$ cat config.mk
export PLATFORM = ihp-sg13g2
export DESIGN_NAME = fp_add_pipe
export DESIGN_NICKNAME = d
export VERILOG_FILES = /design/src/rtl/fp_pkg.sv /design/src/rtl/fp_lzc.sv /design/src/rtl/fp_add_pipe.sv
export SDC_FILE = /design/constraint.sdc
export NUM_CORES = 1
export LEC_CHECK = 0
export BUFFER_PORTS_ARGS = -buffer_cell sg13g2_buf_4
export CORE_ASPECT_RATIO = 0.75
export CORE_MARGIN = 20
export CORE_UTILIZATION = 43
export CTS_BUF_LIST = sg13g2_buf_4
export DETAILED_ROUTE_END_ITERATION = 8
export PLACE_DENSITY = 0.58
export SLEW_MARGIN = 10
export SYNTH_ARGS = -nofsm -noshare
export SYNTH_HDL_FRONTEND = slang
export SYNTH_SLANG_ARGS = --single-unit
$ cat constraint.sdc
create_clock -name clk -period 5 [get_ports clk]
set_input_delay 0.25 -clock clk [delete_from_list [all_inputs] [get_ports clk]]
set_output_delay 0.25 -clock clk [all_outputs]
set_load 0.02 [all_outputs]
$ cat src/rtl/fp_pkg.sv
// Shared definitions for the floating-point adder: rounding modes, flag layout
// and the canonical-NaN / largest-finite bit patterns for any field widths.
package fp_pkg;

  localparam logic [2:0] RM_RNE = 3'b000;
  localparam logic [2:0] RM_RTZ = 3'b001;
  localparam logic [2:0] RM_RDN = 3'b010;
  localparam logic [2:0] RM_RUP = 3'b011;
  localparam logic [2:0] RM_RMM = 3'b100;

  localparam int FLAG_NX = 0;
  localparam int FLAG_UF = 1;
  localparam int FLAG_OF = 2;
  localparam int FLAG_NV = 3;

  localparam int FP_MAX_W = 128;

  typedef struct packed {
    logic nv;
    logic of;
    logic uf;
    logic nx;
  } fp_flags_t;

  function automatic logic [FP_MAX_W-1:0] qnan_const(input int exp_w, input int man_w);
    logic [FP_MAX_W-1:0] v;
    v = '0;
    for (int i = 0; i < exp_w; i++) v[man_w+i] = 1'b1;
    v[man_w-1] = 1'b1;
    return v;
  endfunction

  function automatic logic [FP_MAX_W-1:0] max_finite(input int exp_w, input int man_w);
    logic [FP_MAX_W-1:0] v;
    v = '0;
    for (int i = 0; i < man_w; i++) v[i] = 1'b1;
    for (int i = 1; i < exp_w; i++) v[man_w+i] = 1'b1;
    return v;
  endfunction

  // Reserved encodings fall back to round-to-nearest-even.
  function automatic logic [2:0] rm_norm(input logic [2:0] rm);
    return (rm > RM_RMM) ? RM_RNE : rm;
  endfunction

endpackage

$ cat src/rtl/fp_lzc.sv
// Parametrised leading-zero counter; an all-zero vector reports WIDTH.
module fp_lzc #(
  parameter int WIDTH = 27,
  parameter int CNT_W = $clog2(WIDTH + 1)
) (
  input  logic [WIDTH-1:0] vec,
  output logic [CNT_W-1:0] count
);

  always_comb begin
    count = CNT_W'(WIDTH);
    for (int i = 0; i < WIDTH; i++) begin
      if (vec[i]) count = CNT_W'(WIDTH - 1 - i);
    end
  end

endmodule

$ cat src/rtl/fp_add_pipe.sv
// Three-stage IEEE-style adder/subtractor: S1 unpack/align, S2 add/normalise,
// S3 round/pack. All stages advance together under a single enable.
module fp_add_pipe
  import fp_pkg::*;
#(
  parameter int EXP_W = 8,
  parameter int MAN_W = 23,
  parameter int TAG_W = 4
) (
  input  logic                     clk,
  input  logic                     rst,
  input  logic                     in_valid,
  output logic                     in_ready,
  input  logic [EXP_W+MAN_W:0]     fp_a,
  input  logic [EXP_W+MAN_W:0]     fp_b,
  input  logic                     op_sub,
  input  logic [2:0]               r_mode,
  input  logic [TAG_W-1:0]         in_tag,
  output logic                     out_valid,
  input  logic                     out_ready,
  output logic [EXP_W+MAN_W:0]     fp_result,
  output logic [TAG_W-1:0]         out_tag,
  output logic [3:0]               flags
);

  localparam int W    = 1 + EXP_W + MAN_W;
  localparam int SW   = MAN_W + 4;              // hidden + fraction + guard/round/sticky
  localparam int SH_W = $clog2(SW + 1);
  localparam logic [EXP_W-1:0] EXP_MAX = {EXP_W{1'b1}};
  localparam logic [EXP_W:0]   EXP_OVF = {1'b0, {EXP_W{1'b1}}};
  localparam logic [FP_MAX_W-1:0] QNAN_FULL = qnan_const(EXP_W, MAN_W);
  localparam logic [FP_MAX_W-1:0] MAXF_FULL = max_finite(EXP_W, MAN_W);
  localparam logic [W-1:0] QNAN = QNAN_FULL[W-1:0];
  localparam logic [W-1:0] MAXF = MAXF_FULL[W-1:0];

  logic adv;
  assign adv      = !out_valid || out_ready;
  assign in_ready = adv;

  // ---------------- S1: unpack, special detect, align ----------------
  logic                 a_sign, b_sign;
  logic [EXP_W-1:0]     a_exp, b_exp;
  logic [MAN_W-1:0]     a_man, b_man;
  logic                 a_nan, b_nan, a_snan, b_snan, a_inf, b_inf, a_big;

  assign a_sign = fp_a[W-1];
  assign b_sign = fp_b[W-1] ^ op_sub;
  assign a_exp  = fp_a[W-2:MAN_W];
  assign b_exp  = fp_b[W-2:MAN_W];
  assign a_man  = fp_a[MAN_W-1:0];
  assign b_man  = fp_b[MAN_W-1:0];
  assign a_nan  = (a_exp == EXP_MAX) && (a_man != '0);
  assign b_nan  = (b_exp == EXP_MAX) && (b_man != '0);
  assign a_snan = a_nan && !a_man[MAN_W-1];
  assign b_snan = b_nan && !b_man[MAN_W-1];
  assign a_inf  = (a_exp == EXP_MAX) && (a_man == '0);
  assign b_inf  = (b_exp == EXP_MAX) && (b_man == '0);
  assign a_big  = fp_a[W-2:0] >= fp_b[W-2:0];

  logic [EXP_W-1:0] big_exp, small_exp, big_eexp, small_eexp, exp_diff;
  logic [MAN_W-1:0] big_man, small_man;
  logic             big_sign, small_sign;
  logic [SH_W-1:0]  shamt;
  logic [SW-1:0]    big_sig, small_sig, small_shr, small_aln;
  logic             lost;
  logic             spec, spec_nv;
  logic [W-1:0]     spec_res;

  always_comb begin
    big_exp    = a_big ? a_exp  : b_exp;
    small_exp  = a_big ? b_exp  : a_exp;
    big_man    = a_big ? a_man  : b_man;
    small_man  = a_big ? b_man  : a_man;
    big_sign   = a_big ? a_sign : b_sign;
    small_sign = a_big ? b_sign : a_sign;
    big_eexp   = (big_exp == '0) ? EXP_W'(1) : big_exp;
    small_eexp = (small_exp == '0) ? EXP_W'(1) : small_exp;
    exp_diff   = big_eexp - small_eexp;
    shamt      = (32'(exp_diff) > SW - 1) ? SH_W'(SW - 1) : SH_W'(exp_diff);
    big_sig    = {big_exp != '0, big_man, 3'b000};
    small_sig  = {small_exp != '0, small_man, 3'b000};
    small_shr  = small_sig >> shamt;
    lost       = |(small_sig & ~({SW{1'b1}} << shamt));
    small_aln  = {small_shr[SW-1:1], small_shr[0] | lost};

    spec     = a_nan || b_nan || a_inf || b_inf;
    spec_nv  = 1'b0;
    spec_res = QNAN;
    if (a_nan || b_nan) begin
      spec_nv = a_snan || b_snan;
    end else if (a_inf && b_inf && (a_sign != b_sign)) begin
      spec_nv = 1'b1;
    end else if (a_inf) begin
      spec_res = {a_sign, EXP_MAX, {MAN_W{1'b0}}};
    end else begin
      spec_res = {b_sign, EXP_MAX, {MAN_W{1'b0}}};
    end
  end

  logic             s1_valid, s1_big_sign, s1_small_sign, s1_eff_sub, s1_spec, s1_spec_nv;
  logic [EXP_W-1:0] s1_exp;
  logic [SW-1:0]    s1_big_sig, s1_small_sig;
  logic [W-1:0]     s1_spec_res;
  logic [2:0]       s1_rm;
  logic [TAG_W-1:0] s1_tag;

  always_ff @(posedge clk) begin
    if (adv) begin
      s1_big_sign   <= big_sign;
      s1_small_sign <= small_sign;
      s1_eff_sub    <= a_sign ^ b_sign;
      s1_exp        <= big_eexp;
      s1_big_sig    <= big_sig;
      s1_small_sig  <= small_aln;
      s1_spec       <= spec;
      s1_spec_nv    <= spec_nv;
      s1_spec_res   <= spec_res;
      s1_rm         <= rm_norm(r_mode);
      s1_tag        <= in_tag;
    end
  end

  // ---------------- S2: add/subtract, normalise ----------------
  logic [SW:0]      sum;
  logic [SH_W-1:0]  lz, nshift;
  logic [EXP_W-1:0] exp_lim;
  logic [SW-1:0]    norm_sig;
  logic [EXP_W:0]   norm_exp;
  logic             res_sign;

  fp_lzc #(.WIDTH(SW), .CNT_W(SH_W)) u_lzc (
    .vec   (sum[SW-1:0]),
    .count (lz)
  );

  always_comb begin
    sum     = s1_eff_sub ? ({1'b0, s1_big_sig} - {1'b0, s1_small_sig})
                         : ({1'b0, s1_big_sig} + {1'b0, s1_small_sig});
    exp_lim = s1_exp - 1'b1;
    // Never normalise below the minimum exponent: the result stays subnormal.
    nshift  = (32'(lz) > 32'(exp_lim)) ? SH_W'(exp_lim) : lz;
    if (sum[SW]) begin
      norm_sig = {sum[SW:2], sum[1] | sum[0]};
      norm_exp = {1'b0, s1_exp} + 1'b1;
    end else begin
      norm_sig = sum[SW-1:0] << nshift;
      norm_exp = {1'b0, s1_exp} - (EXP_W+1)'(nshift);
    end
    if (sum == '0)
      res_sign = (s1_big_sign && s1_small_sign) || ((s1_rm == RM_RDN) && s1_eff_sub);
    else
      res_sign = s1_big_sign;
  end

  logic             s2_valid, s2_sign, s2_spec, s2_spec_nv;
  logic [EXP_W:0]   s2_exp;
  logic [SW-1:0]    s2_sig;
  logic [W-1:0]     s2_spec_res;
  logic [2:0]       s2_rm;
  logic [TAG_W-1:0] s2_tag;

  always_ff @(posedge clk) begin
    if (adv) begin
      s2_sign     <= res_sign;
      s2_exp      <= norm_exp;
      s2_sig      <= norm_sig;
      s2_spec     <= s1_spec;
      s2_spec_nv  <= s1_spec_nv;
      s2_spec_res <= s1_spec_res;
      s2_rm       <= s1_rm;
      s2_tag      <= s1_tag;
    end
  end

  // ---------------- S3: round, pack, flags ----------------
  logic [MAN_W:0]   man;
  logic [MAN_W+1:0] man_r;
  logic [MAN_W-1:0] frac_r;
  logic [EXP_W:0]   exp_r;
  logic             grd, stk, inexact, up, ovf, ovf_inf;
  logic [W-1:0]     s3_res;
  fp_flags_t        s3_flags;

  always_comb begin
    man     = s2_sig[SW-1:3];
    grd     = s2_sig[2];
    stk     = |s2_sig[1:0];
    inexact = grd || stk;
    case (s2_rm)
      RM_RNE:  up = grd && (stk || man[0]);
      RM_RDN:  up = s2_sign && inexact;
      RM_RUP:  up = !s2_sign && inexact;
      RM_RMM:  up = grd;
      default: up = 1'b0;
    endcase
    man_r = {1'b0, man} + (MAN_W+2)'(up);
    if (man_r[MAN_W+1]) begin
      exp_r  = s2_exp + 1'b1;
      frac_r = man_r[MAN_W:1];
    end else begin
      exp_r  = man_r[MAN_W] ? s2_exp : '0;
      frac_r = man_r[MAN_W-1:0];
    end
    ovf     = exp_r >= EXP_OVF;
    ovf_inf = (s2_rm == RM_RNE) || (s2_rm == RM_RMM) ||
              ((s2_rm == RM_RUP) && !s2_sign) || ((s2_rm == RM_RDN) && s2_sign);

    s3_res      = {s2_sign, exp_r[EXP_W-1:0], frac_r};
    s3_flags    = '0;
    s3_flags.nx = inexact;
    s3_flags.uf = inexact && (exp_r == '0);
    if (s2_spec) begin
      s3_res      = s2_spec_res;
      s3_flags    = '0;
      s3_flags.nv = s2_spec_nv;
    end else if (ovf) begin
      s3_res      = ovf_inf ? {s2_sign, EXP_MAX, {MAN_W{1'b0}}} : {s2_sign, MAXF[W-2:0]};
      s3_flags    = '0;
      s3_flags.of = 1'b1;
      s3_flags.nx = 1'b1;
    end
  end

  always_ff @(posedge clk or posedge rst) begin
    if (rst) begin
      s1_valid  <= 1'b0;
      s2_valid  <= 1'b0;
      out_valid <= 1'b0;
      fp_result <= '0;
      out_tag   <= '0;
      flags     <= '0;
    end else if (adv) begin
      s1_valid  <= in_valid;
      s2_valid  <= s1_valid;
      out_valid <= s2_valid;
      if (s2_valid) begin
        fp_result <= s3_res;
        out_tag   <= s2_tag;
        flags     <= s3_flags;
      end
    end
  end

endmodule

Word level (Yosys, flattened, before mapping)
Index checks and enable logic that the tools add are counted.
- logic and storage cells: 154
- input bits: 76
- bits in registers: 224
- output and inout port bits: 42
- bitwise gates (word level): 6
- muxes and demuxes: 53
- reduce and logical (&&, ||, !) cells: 46
- equality and inequality tests: 7
- add/sub/neg operators: 8
- order comparisons: 5
- shift-type cells: 3
- operators by type and width (kind ; count):
    $mux 5 ; 18
    $mux 23 ; 3
    $mux 32 ; 2
    $logic_not 23->1 ; 2
    $reduce_bool 23->1 ; 2
    $mux 4 ; 9
    $mux 8 ; 4
    $ge 31x31->1 ; 1
    $mux 31 ; 1
    $add 27x27->28 ; 1
    $logic_not 28->1 ; 1
    $mux 28 ; 1
    $sub 27x27->28 ; 1
    $and 27x27->27 ; 1
    $mux 9 ; 3
    $not 27->27 ; 1
    $reduce_or 27->1 ; 1
    $shl 27x5->27 ; 1
    $shl 27x5->27 const A ; 1
    $shr 27x5->27 ; 1
    $mux 26 ; 1
    $add 24x1->25 ; 1
    $mux 24 ; 1
    $eq 8x8->1 const B ; 2
    27 further kinds ; 68

Logic depth before layout (Yosys ltp)
Gate-level depths: netlist of run 1.
- depth in word-level cells: 33
- mapped depth: 37
- gate-level depth less buffers: 22

By module
From an unflattened synthesis of run 1, not the netlist that was laid out.
- cells, all modules: 2468
- area total of the unflattened synthesis: 31487.6 um^2
- by module, submodules not included (module ; instances ; cells each ; seq. area each (um^2) ; area each (um^2)):
    fp_add_pipe ; 1 ; 2410 ; 8034.2 ; 30945.1
    fp_lzc ; 1 ; 58 ; 0.0 ; 542.5

Worst setup path before layout of run 1
No wires, ideal clock.
- path kind: register to register
- start: register s1_small_sig[0]
- end: register s2_exp[7]
- path buffers: 11
- library setup time: 0.125 ns
- clock period less this slack: 4.090 ns
- data required time: 4.875 ns
- arrival time: 3.965 ns
- stages on the path, launching flop included: 33
- slack: 0.910 ns
- cell sequence: dfrbpq_1 buf_16 nor3_2 buf_8 a221oi_1 buf_4 or2_2 a221oi_1 buf_4 a21o_1 buf_4 nand3_1 and4_1 or3_1 buf_2 nor4_2 a21oi_1 or4_1 buf_2 a221oi_1 and4_1 buf_8 a21o_2 buf_8 mux2_1 buf_4 a221oi_1 nor2_2 a221oi_1 buf_8 mux2_2 and4_1 nor3_2
- longest elaborated chain between the ends: 33
- elaborated cells between the ends (all ways): 34
- those cells by class: add/sub: 3; order compare: 1; mux: 30
- RTL lines (what ; RTL line ; text):
    start, declared ; fp_add_pipe.sv:102 ; logic [SW-1:0] s1_big_sig, s1_small_sig;
    start signal, assigned ; fp_add_pipe.sv:114 ; s1_small_sig <= small_aln;
    $add 27x27->28 / $sub 27x27->28 (equally long branches) ; fp_add_pipe.sv:138, fp_add_pipe.sv:137 ;
    $mux 28 (*) ; fp_add_pipe.sv:137 ; sum = s1_eff_sub ? ({1'b0, s1_big_sig} - {1'b0, s1_small_sig})
    $mux 1 ; fp_lzc.sv:13 ; if (vec[i]) count = CNT_W'(WIDTH - 1 - i);
    $mux 2 (2 in a row) ; fp_lzc.sv:13 ;
    $mux 4 (8 in a row) ; fp_lzc.sv:13 ;
    $mux 5 (16 in a row) ; fp_lzc.sv:13 ;
    $gt 5x8->1 ; fp_add_pipe.sv:141 ; nshift = (32'(lz) > 32'(exp_lim)) ? SH_W'(exp_lim) : lz;
    $mux 5 ; fp_add_pipe.sv:141 ;
    $sub 8x5->9 ; fp_add_pipe.sv:147 ; norm_exp = {1'b0, s1_exp} - (EXP_W+1)'(nshift);
    $mux 9 (*) ; fp_add_pipe.sv:142 ; if (sum[SW]) begin
    end signal, assigned ; fp_add_pipe.sv:165 ; s2_exp <= norm_exp;
    end, declared ; fp_add_pipe.sv:156 ; logic [EXP_W:0] s2_exp;
Every way passes the cells marked *; elsewhere a longest branch is shown, timed or not.
A chain may end at the register's enable or synchronous reset.

Worst setup path after layout of run 1
- start: register s1_small_sig[4]
- end: register s2_exp[5]
- longest elaborated chain between the ends: 29
- elaborated cells between the ends (all ways): 30
- those cells by class: add/sub: 3; order compare: 1; mux: 26
- RTL lines (what ; RTL line):
    $add 27x27->28 / $sub 27x27->28 (equally long branches) ; fp_add_pipe.sv:138, fp_add_pipe.sv:137
    $mux 28 (*) ; fp_add_pipe.sv:137
    $mux 4 (7 in a row) ; fp_lzc.sv:13
    $mux 5 (16 in a row) ; fp_lzc.sv:13
    $gt 5x8->1 ; fp_add_pipe.sv:141
    $mux 5 ; fp_add_pipe.sv:141
    $sub 8x5->9 ; fp_add_pipe.sv:147
    $mux 9 (*) ; fp_add_pipe.sv:142
Marks and branches as above.

==> results of run 1 <==
report_power, final:
part	internal, mW	switching (mW)	total (mW)
combinational	1.26	1.78	3.04
sequential	2.30	0.236	2.54
clock	0.361	0.357	0.720
worst max-delay path, stage by stage (launching register included):
cell and delay, ps:
dfrbpq_1 240, buf_1 180, nor2b_2 70, a221oi_1 210, nor4_2 80, or3_1 230, a21o_1 200, a21o_2 170
a221oi_1 250, a21o_1 170, nand4_1 150, nand4_1 120, buf_1 90, a21oi_1 30, or4_1 320, a221oi_1 230
and4_2 240, a21o_2 170, buf_2 140, mux2_1 210, nor4_2 210, nor2_2 80, a221oi_1 160, buf_1 180
buf_1 160, o21ai_1 110, a21o_1 140, nand3_1 40
synthesized netlist by cell type, types with 57 or more instances:
master / number / area share (%)
a21o_1: 57 / 2.2
nand2b_1: 69 / 1.9
buf_1: 192 / 4.2
nand3_1: 78 / 2.1
a221oi_1: 83 / 3.7
a22oi_1: 66 / 2.2
nor3_1: 65 / 1.8
inv_1: 144 / 2.4
mux2_1: 163 / 9.0
o21ai_1: 255 / 7.0
dfrbpq_1: 164 / 24
a21oi_1: 193 / 5.3
nor2_1: 194 / 4.3
buf_2: 68 / 1.9
nand2_1: 253 / 5.6
routing by layer:
layer,wire length (µm),vias up,part of all wire [%]
Metal1,-,9228,-
Metal2,36580,8588,45
Metal3,42020,567,51
Metal4,2892,11,3.5
Metal5,148,-,0.18
state kept, by name, indices dropped and copies added, names as in the netlist, 3 cells and up:
signal,cells
s1_big_sig,24
s2_rm,3
s2_exp,9
fp_result,32
flags,4
s1_tag,4
s1_small_sig,27
out_tag,4
s2_sig,27
s1_rm,3
s2_tag,4
s1_exp,8
per-stage QoR:
step | instances | util (%) | worst slack [ps]
floorplan | 2669 | - | 910.4
global placement | 2660 | 44.90 | 337.3
detailed placement | 2660 | 44.90 | 137.8
CTS | 2720 | 46.04 | 130.3
global route | 2748 | 46.41 | 9.651
finish | 2748 | 46.41 | 334.1
kinds of logic (layout without fill, tap and decap cells):
family,after synthesis,count (layout),synth area share [%]
other cells,1,121,0.02204
simple gates,950,950,25.55
flops,164,164,24.40
compound gates,662,662,20.73
buf+inv,490,569,13.18
mux,191,191,12.11
xor+xnor,91,91,4.012
cells in the final DEF, fill, tap and decap left out, drive strengths merged, types with 60 or more instances in the layout:
master,n
a21o,60
a21oi,198
a221oi,83
a22oi,66
buf,411
dfrbpq,164
inv,151
mux2,165
nand2,254
nand2b,69
nand3,78
nor2,203
nor3,72
o21ai,255
tiehi,121
final cells by class:
type | count | area (µm²) | share of cell area (%)
inverters | 147 | 812.9 | 2.342
multi-input cells | 1894 | 20580 | 59.29
tie cells | 121 | 878.2 | 2.530
repair buffers | 369 | 3674 | 10.58
flip-flops and latches | 164 | 8034 | 23.14
clock buffers | 49 | 711.2 | 2.049
clock inverters | 4 | 21.77 | 0.06272
worst max-delay path by stage:
stage	start	endpoint	slack, ps	cells past startpoint
CTS	s1_big_sig[4]	s2_sig[23]	130	25
detailed placement	s1_big_sig[4]	s2_sig[23]	140	25
finish	s1_small_sig[4]	s2_exp[5]	330	27
floorplan	s1_small_sig[0]	s2_exp[7]	910	32
global route	s1_small_sig[4]	s2_exp[5]	10	27
global placement	s1_big_sig[3]	s2_sig[23]	340	26
repair_timing:
item	4_1_cts	5_1_grt
setup buffers	0	28
setup endpoints to repair	0	28
endpoints found under the hold margin	8	0
hold buffers	7	0
resized for setup	0	9
==> flow_summary.json, run 1 <==
{
  "status": "complete, but fails checks",
  "failed_checks": "max-fanout violations",
  "nets": 2822,
  "drive_above_1_share_pct": 8.515,
  "fmax_mhz": 214.3,
  "vias": 18394,
  "worst_hold_path_type": "primary input to async pin",
  "n_antenna_cell": 0,
  "fin_crit_ps": 4666,
  "dieArea_um2": 100500,
  "drt-initial-drc-count": 1092,
  "synth_cell_types": 44,
  "avgSynthCellArea_um2": 12.92,
  "drt_first_pass_iters": 5,
  "placementRows": 62,
  "coreArea_um2": 74810,
  "clk_pin_slew_ps": 40,
  "period_share_pct": 93.32,
  "end_kind": "register",
  "total_power_mw": 6.294,
  "skew_ps": 15.77,
  "vdd_drop_max_uv": 5869,
  "overflow": 0,
  "grt_pass1_vias": 18466,
  "fill_cells": 4703,
  "dpl_cell_area_um2": 33590,
  "initial_utilization_pct": 44.02,
  "ys_seq_elements": 164,
  "numCtsBuffers": 49,
  "r2r_start": "s1_small_sig[4]",
  "use_metal2_pct": 22.57,
  "h-tree-depth": 5,
  "cts_tree": "done",
  "die_height_um": 279.7,
  "grt_usage_pct": 10.48,
  "drv_fanout": 1,
  "critPathMaxFanout": 7,
  "vias_per_cell": 6.694,
  "grt_pass1_wl_um": 125300,
  "final_area_um2": 34710,
  "die_width_um": 359.5,
  "worstSkewPairLatency_ps": 420,
  "grt_use_metal4_pct": 0.04671,
  "pin_count": 118,
  "hpwl_um": 67490,
  "fin_hold_ws_ps": 77.57,
  "criticalPathCategory": "register to register",
  "root_buffer": "buf_4",
  "wl_um": 81640,
  "power_density_nw_per_um2": 181.3,
  "seq_area_frac_synth_pct": 24.40,
  "wire_per_inst_um": 29.71,
  "crit_required_ps": 5300,
  "mappedNetlistArea_um2": 32930,
  "synthToLayoutAreaGrowth_pct": 5.422,
  "metal3_usage_pct": 19.48,
  "setup_viol": 0,
  "synthCells": 2549,
  "hold_viol": 0,
  "rr_endpoint": "s2_exp[5]",
  "final.setup.tns_ps": 0,
  "num_tap_cells": 0,
  "crit_path_start_kind": "register",
  "antenna_left": 0,
  "place_congestion": 0.5408,
  "relSlewSlack_pct": 79.58,
  "yosys_warnings": 1,
  "maxCapViolations": 0,
  "clock_sinks": 164,
  "grt_max_degree": 17,
  "worst_pin_slew_ps": 512.0,
  "rr_worst_depth": 27,
  "drv_slew": 0,
  "portBuffers": 117,
  "r2r_slack_ps": 330,
  "antenna_found_initial": 0,
  "drc": 0,
  "ys.flop_type": "dfrbpq_1",
  "arrival_ps": 4960,
  "clock_path_buffers": 3,
  "grt_setup_unrepaired": "no",
  "power_leakage_nw": 2639,
  "busiest_layer": "Metal2"
}
(Power assumes the default switching activity.)
==> run 2: changes to the inputs <==
Settings changed: CORE_ASPECT_RATIO 0.75 to 1.1.
==> run 2 against run 1 <==
Effect of this change: the run still ends with max-fanout violations unresolved; clock skew grew 7.3 ps; sequential share of layout area is essentially flat; core utilization shrank 0.62 points; largest power group unchanged.
==> flow_summary.json, run 2 (same netlist as run 1, synthesis figures left out) <==
{
  "wirelength_metal2_um": 40530,
  "worstSkewPairLatency_ps": 440,
  "wl_metal3_um": 33470,
  "criticalPathCategory": "register to register",
  "placed_cells": 2654,
  "drv_fanout": 1,
  "dieArea_um2": 100300,
  "drive_above_1_share_pct": 8.361,
  "fin_ws_ps": 296.6,
  "root_buffer": "buf_4",
  "power_density_nw_per_um2": 180.1,
  "crit_path_start_kind": "register",
  "status": "complete, but fails checks",
  "arrival_ps": 5010,
  "place_congestion": 0.5233,
  "top_register": "fp_result",
  "setup_viol": 0,
  "vias_per_cell": 6.718,
  "regArea_um2": 8034,
  "maxCapViolations": 0,
  "worst_pin_slew_ps": 592.1,
  "hold_viol": 0,
  "grt_pass1_wl_um": 120200,
  "pin_count": 118,
  "overflow": 0,
  "synthToLayoutAreaGrowth_pct": 5.267,
  "stdcell_count": 2739,
  "die_height_um": 330.2,
  "vdd_drop_max_uv": 3300,
  "antenna_found_initial": 0,
  "antenna_left": 0,
  "worst_hold_path_type": "primary input to register",
  "drt_first_pass_iters": 5,
  "initial_utilization_pct": 43.50,
  "routed-wl-metal4_um": 4434,
  "n_antenna_cell": 0,
  "path_delay_family": "compound AO/OA/AOI/OAI gates",
  "grt_pass1_vias": 17852,
  "end_kind": "register",
  "drv_slew": 0,
  "cts_tree": "done",
  "crit_required_ps": 5310,
  "final_cell_mix": "255 x o21ai_1, 253 x nand2_1, 219 x buf_1",
  "multi_input_area_um2": 20580,
  "crit_top_cell": "buf_1",
  "hpwl_um": 64730,
  "vias": 18400,
  "relSlewSlack_pct": 76.38,
  "coreArea_um2": 75700,
  "num_tap_cells": 0,
  "nets": 2813,
  "period_share_pct": 94.07,
  "cp_slowest_cell": "or4_1",
  "post-place-ws_ps": 172.9,
  "fin_crit_ps": 4703,
  "largestRegisters": "fp_result: 32 flops, s1_small_sig: 27 flops, s2_sig: 27 flops",
  "drc": 0,
  "fill_cells": 4795,
  "clock_sinks": 164,
  "wl_um": 78480,
  "grt_usage_pct": 10.05,
  "cp_num_buf_inv": 6,
  "drt-initial-drc-count": 1062,
  "power_leakage_nw": 2693,
  "fmax_mhz": 212.6,
  "h-tree-depth": 5,
  "clk_pin_slew_ps": 40,
  "portBuffers": 117,
  "skew_ps": 23.02,
  "largest_reg_flops": 32,
  "placementRows": 76,
  "numCtsBuffers": 49,
  "critPathMaxFanout": 7,
  "clock_path_buffers": 3,
  "die_width_um": 303.9,
  "grt_max_degree": 17,
  "failed_checks": "max-fanout violations",
  "mostFrequentLayoutCell": "o21ai_1",
  "cp_slowest_stage_delay_ps": 370,
  "wire_per_inst_um": 28.65
}
## run 2: cell types whose count changed in the layout (fill, tap and decap cells not counted), sizes merged
cell         before  now
dlygate4sd3       7    9
buf             411  400
## run 2: layout make-up
| cell class | count | share of cell area (%) |
|---|---|---|
| clock inverter | 4 | 0.06281 |
| inverter | 147 | 2.345 |
| timing repair buffer | 360 | 10.46 |
| multi-input combinational | 1894 | 59.37 |
| clock buffer | 49 | 2.052 |
| tie | 121 | 2.533 |
| sequential | 164 | 23.18 |
## run 2: power breakdown
group,switching [mW],internal (mW)
Clock,0.348,0.361
Combinational,1.75,1.25
Sequential,0.228,2.30
Total,2.32,3.92
## run 2: timing repair
action / CTS / global route
setup buffers: 0 / 23
resized for setup: 0 / 5
hold endpoints to repair: 8 / 1
endpoints found under the setup margin: 0 / 26
hold buffers: 8 / 1
## run 2: worst paths after layout
path,from,endpoint,slack [ps],cells past startpoint
min reg2reg,fp_result[17],fp_result[17],290,2
max reg2reg,s1_big_sig[11],s2_exp[5],300,28
max in group asynchronous,rst,fp_result[5],4170,5
max,s1_big_sig[11],s2_exp[5],300,28
min in group asynchronous,rst,out_tag[3],260,3
min,fp_a[7],s1_big_sig[10],70,3
## run 2: worst register-to-register path: cells and delay by family (launching register included)
kind | cells | stage delay, ps
AND/OR/NAND/NOR | 9 | 1520
buffers and inverters | 6 | 860
XOR/XNOR | 1 | 220
flip-flops | 1 | 240
AO/OA/AOI/OAI | 11 | 1610
multiplexers | 1 | 170
## run 2: routing by layer
layer	share of wire, %	GRT usage, %	vias to the layer above
Metal1	-	-	9223
Metal5	0.043	0	-
Metal2	52	25.62	8518
Metal4	5.7	0.3396	6
Metal3	43	15.41	653
## run 2: per-stage QoR
step | utilization (%) | TNS, ps | total power [mW] | hold WS, ps | cell area, µm²
after floorplan | - | 0 | 4.759 | 262.3 | 33800
after detailed placement | 44.34 | 0 | 5.488 | 278.7 | 33570
after CTS | 45.48 | 0 | 6.210 | 13.25 | 34430
after global routing | 45.79 | -4.040 | 6.656 | 24.61 | 34660
after global placement | 44.34 | 0 | 5.453 | 276.5 | 33570
final | 45.79 | 0 | 6.242 | 74.36 | 34660
==> run 3: changes to the inputs <==
Settings changed: CORE_UTILIZATION 43 to 55, CTS_CLUSTER_SIZE from default to 6, PLACE_DENSITY 0.58 to 0.72.
==> run 3 against run 2 <==
Effect of this change: the flow still finishes with violations (max-fanout violations); register-to-register slack worse by 60 ps; final cell count shrank 0.40%; critical endpoint is now s2_sig[12]; via count rose by 2.2%; global-route usage up 1.6 points; combinational power barely moved; critical path depth is 1 lower; count of clock-buffer cells in the layout unchanged.
==> flow_summary.json, run 3 (same netlist as run 1, synthesis figures left out) <==
{
  "r2r_start": "s1_big_sig[18]",
  "synthToLayoutAreaGrowth_pct": 4.794,
  "criticalPathCategory": "register to register",
  "critPathMaxFanout": 8,
  "n_antenna_cell": 0,
  "r2r_slack_ps": 230,
  "arrival_ps": 5050,
  "vias": 18799,
  "fin_crit_ps": 4766,
  "setup_viol": 0,
  "root_buffer": "buf_4",
  "clock_sinks": 164,
  "worst_hold_path_type": "primary input to register",
  "antenna_left": 0,
  "nets": 2802,
  "die_width_um": 273.3,
  "grt_max_degree": 17,
  "skew_ps": 21.16,
  "final_core_util_pct": 58.53,
  "multi_input_area_um2": 20570,
  "failed_checks": "max-fanout violations",
  "h-tree-depth": 5,
  "vias_per_cell": 6.891,
  "end_kind": "register",
  "grt_usage_pct": 11.67,
  "placed_cells": 2652,
  "overflow": 0,
  "min_from": "r_mode[2]",
  "clk_pin_slew_ps": 50,
  "coreArea_um2": 58960,
  "antenna_found_initial": 0,
  "cp_slowest_stage_delay_ps": 280,
  "worstSkewPairLatency_ps": 420,
  "wire_per_inst_um": 27.32,
  "wl_um": 74520,
  "regArea_um2": 8034,
  "power_leakage_nw": 1680,
  "fill_cells": 3346,
  "drv_slew": 0,
  "drc": 0,
  "cp_slowest_cell": "dfrbpq_1",
  "crit_path_start_kind": "register",
  "dieArea_um2": 81070,
  "pin_count": 118,
  "worst_pin_slew_ps": 521.2,
  "maxCapViolations": 0,
  "hold_viol": 0,
  "clock_path_buffers": 3,
  "rr_endpoint": "s2_sig[12]",
  "num_tap_cells": 0,
  "crit_required_ps": 5290,
  "cp_num_buf_inv": 7,
  "top_register": "fp_result",
  "hpwl_um": 61350,
  "drt-initial-drc-count": 1562,
  "largest_reg_flops": 32,
  "dpl_cell_area_um2": 33500,
  "status": "complete, but fails checks",
  "power_density_nw_per_um2": 180.2,
  "portBuffers": 117,
  "cts_tree": "done",
  "path_delay_family": "simple AND/OR/NAND/NOR gates",
  "relSlewSlack_pct": 79.21,
  "min_to": "s1_rm[0]",
  "drive_above_1_share_pct": 8.174,
  "largestRegisters": "fp_result: 32 flops, s1_small_sig: 27 flops, s2_sig: 27 flops",
  "numCtsBuffers": 49,
  "rr_worst_depth": 27,
  "drt_first_pass_iters": 5,
  "vdd_drop_max_uv": 7919,
  "stdcell_count": 2728,
  "period_share_pct": 95.32,
  "initial_utilization_pct": 55.85,
  "placementRows": 67,
  "fin_hold_ws_ps": 77.08,
  "fmax_mhz": 209.8,
  "final_cell_mix": "255 x o21ai_1, 253 x nand2_1, 215 x buf_1",
  "min_path_cells": 4,
  "final_area_um2": 34510,
  "grt_pass1_wl_um": 114700,
  "mostFrequentLayoutCell": "o21ai_1",
  "place_congestion": 0.5584,
  "die_height_um": 296.6,
  "drv_fanout": 1,
  "grt_pass1_vias": 17626
}
==> run 3: changes by cell type in the layout (fill, tap and decap cells not counted), sizes merged <==
cell / delta
dlygate4sd3: -2
buf: -9
==> run 3: metal layers <==
layer / share of wire [%] / track usage (%) / wire length (µm)
Metal2: 50 / 29.35 / 37330
Metal3: 41 / 17.41 / 30830
Metal4: 8.5 / 1.068 / 6317
Metal5: 0.055 / 0 / 41
==> run 3: report_power, final <==
part           switching [mW]  total, mW  internal (mW)
clock                   0.354      0.716          0.361
combinational            1.73       2.98           1.25
sequential              0.222       2.52           2.30
total                    2.30       6.22           3.91
==> run 3: worst min-delay path, cell delays in order <==
cell     delay, ps
buf_4           60
inv_1           50
nand2_1         40
o21ai_1         50
==> run 3: how the worst max path moves through the flow <==
stage / startpoint / to / slack, ps / depth (start not counted)
after CTS: s1_small_sig[4] / s2_sig[12] / 80 / 24
final: s1_big_sig[18] / s2_sig[12] / 230 / 27
after global placement: s1_small_sig[4] / s2_sig[25] / 290 / 25
after global routing: s1_small_sig[3] / s2_sig[12] / -9 / 26
after floorplan: s1_small_sig[0] / s2_exp[7] / 910 / 32
after detailed placement: s1_small_sig[4] / s2_exp[8] / 80 / 24
==> run 3: cell type report <==
cell class	instances	share of cell area (%)
flip-flops and latches	164	23.28
inverters	147	2.356
repair buffers	349	10.08
multi-input cells	1894	59.61
clock buffers	49	2.061
tie cells	121	2.545
clock inverters	4	0.06309
==> run 3: stage by stage <==
step | total power, mW | setup TNS, ps | setup WS, ps
3_3_place_gp | 5.371 | 0 | 285.2
5_1_grt | 6.597 | -8.728 | -8.728
4_1_cts | 6.156 | 0 | 79.35
6_report | 6.217 | 0 | 233.8
3_5_place_dp | 5.439 | 0 | 83.43
2_1_floorplan | 4.759 | 0 | 910.4
==> run 3: repair_timing <==
| action | 4_1_cts | 5_1_grt |
|---|---|---|
| resized for setup | 0 | 4 |
| endpoints found under the setup margin | 0 | 28 |
| hold endpoints to repair | 1 | 6 |
| setup buffers | 0 | 16 |
| hold buffers | 1 | 6 |
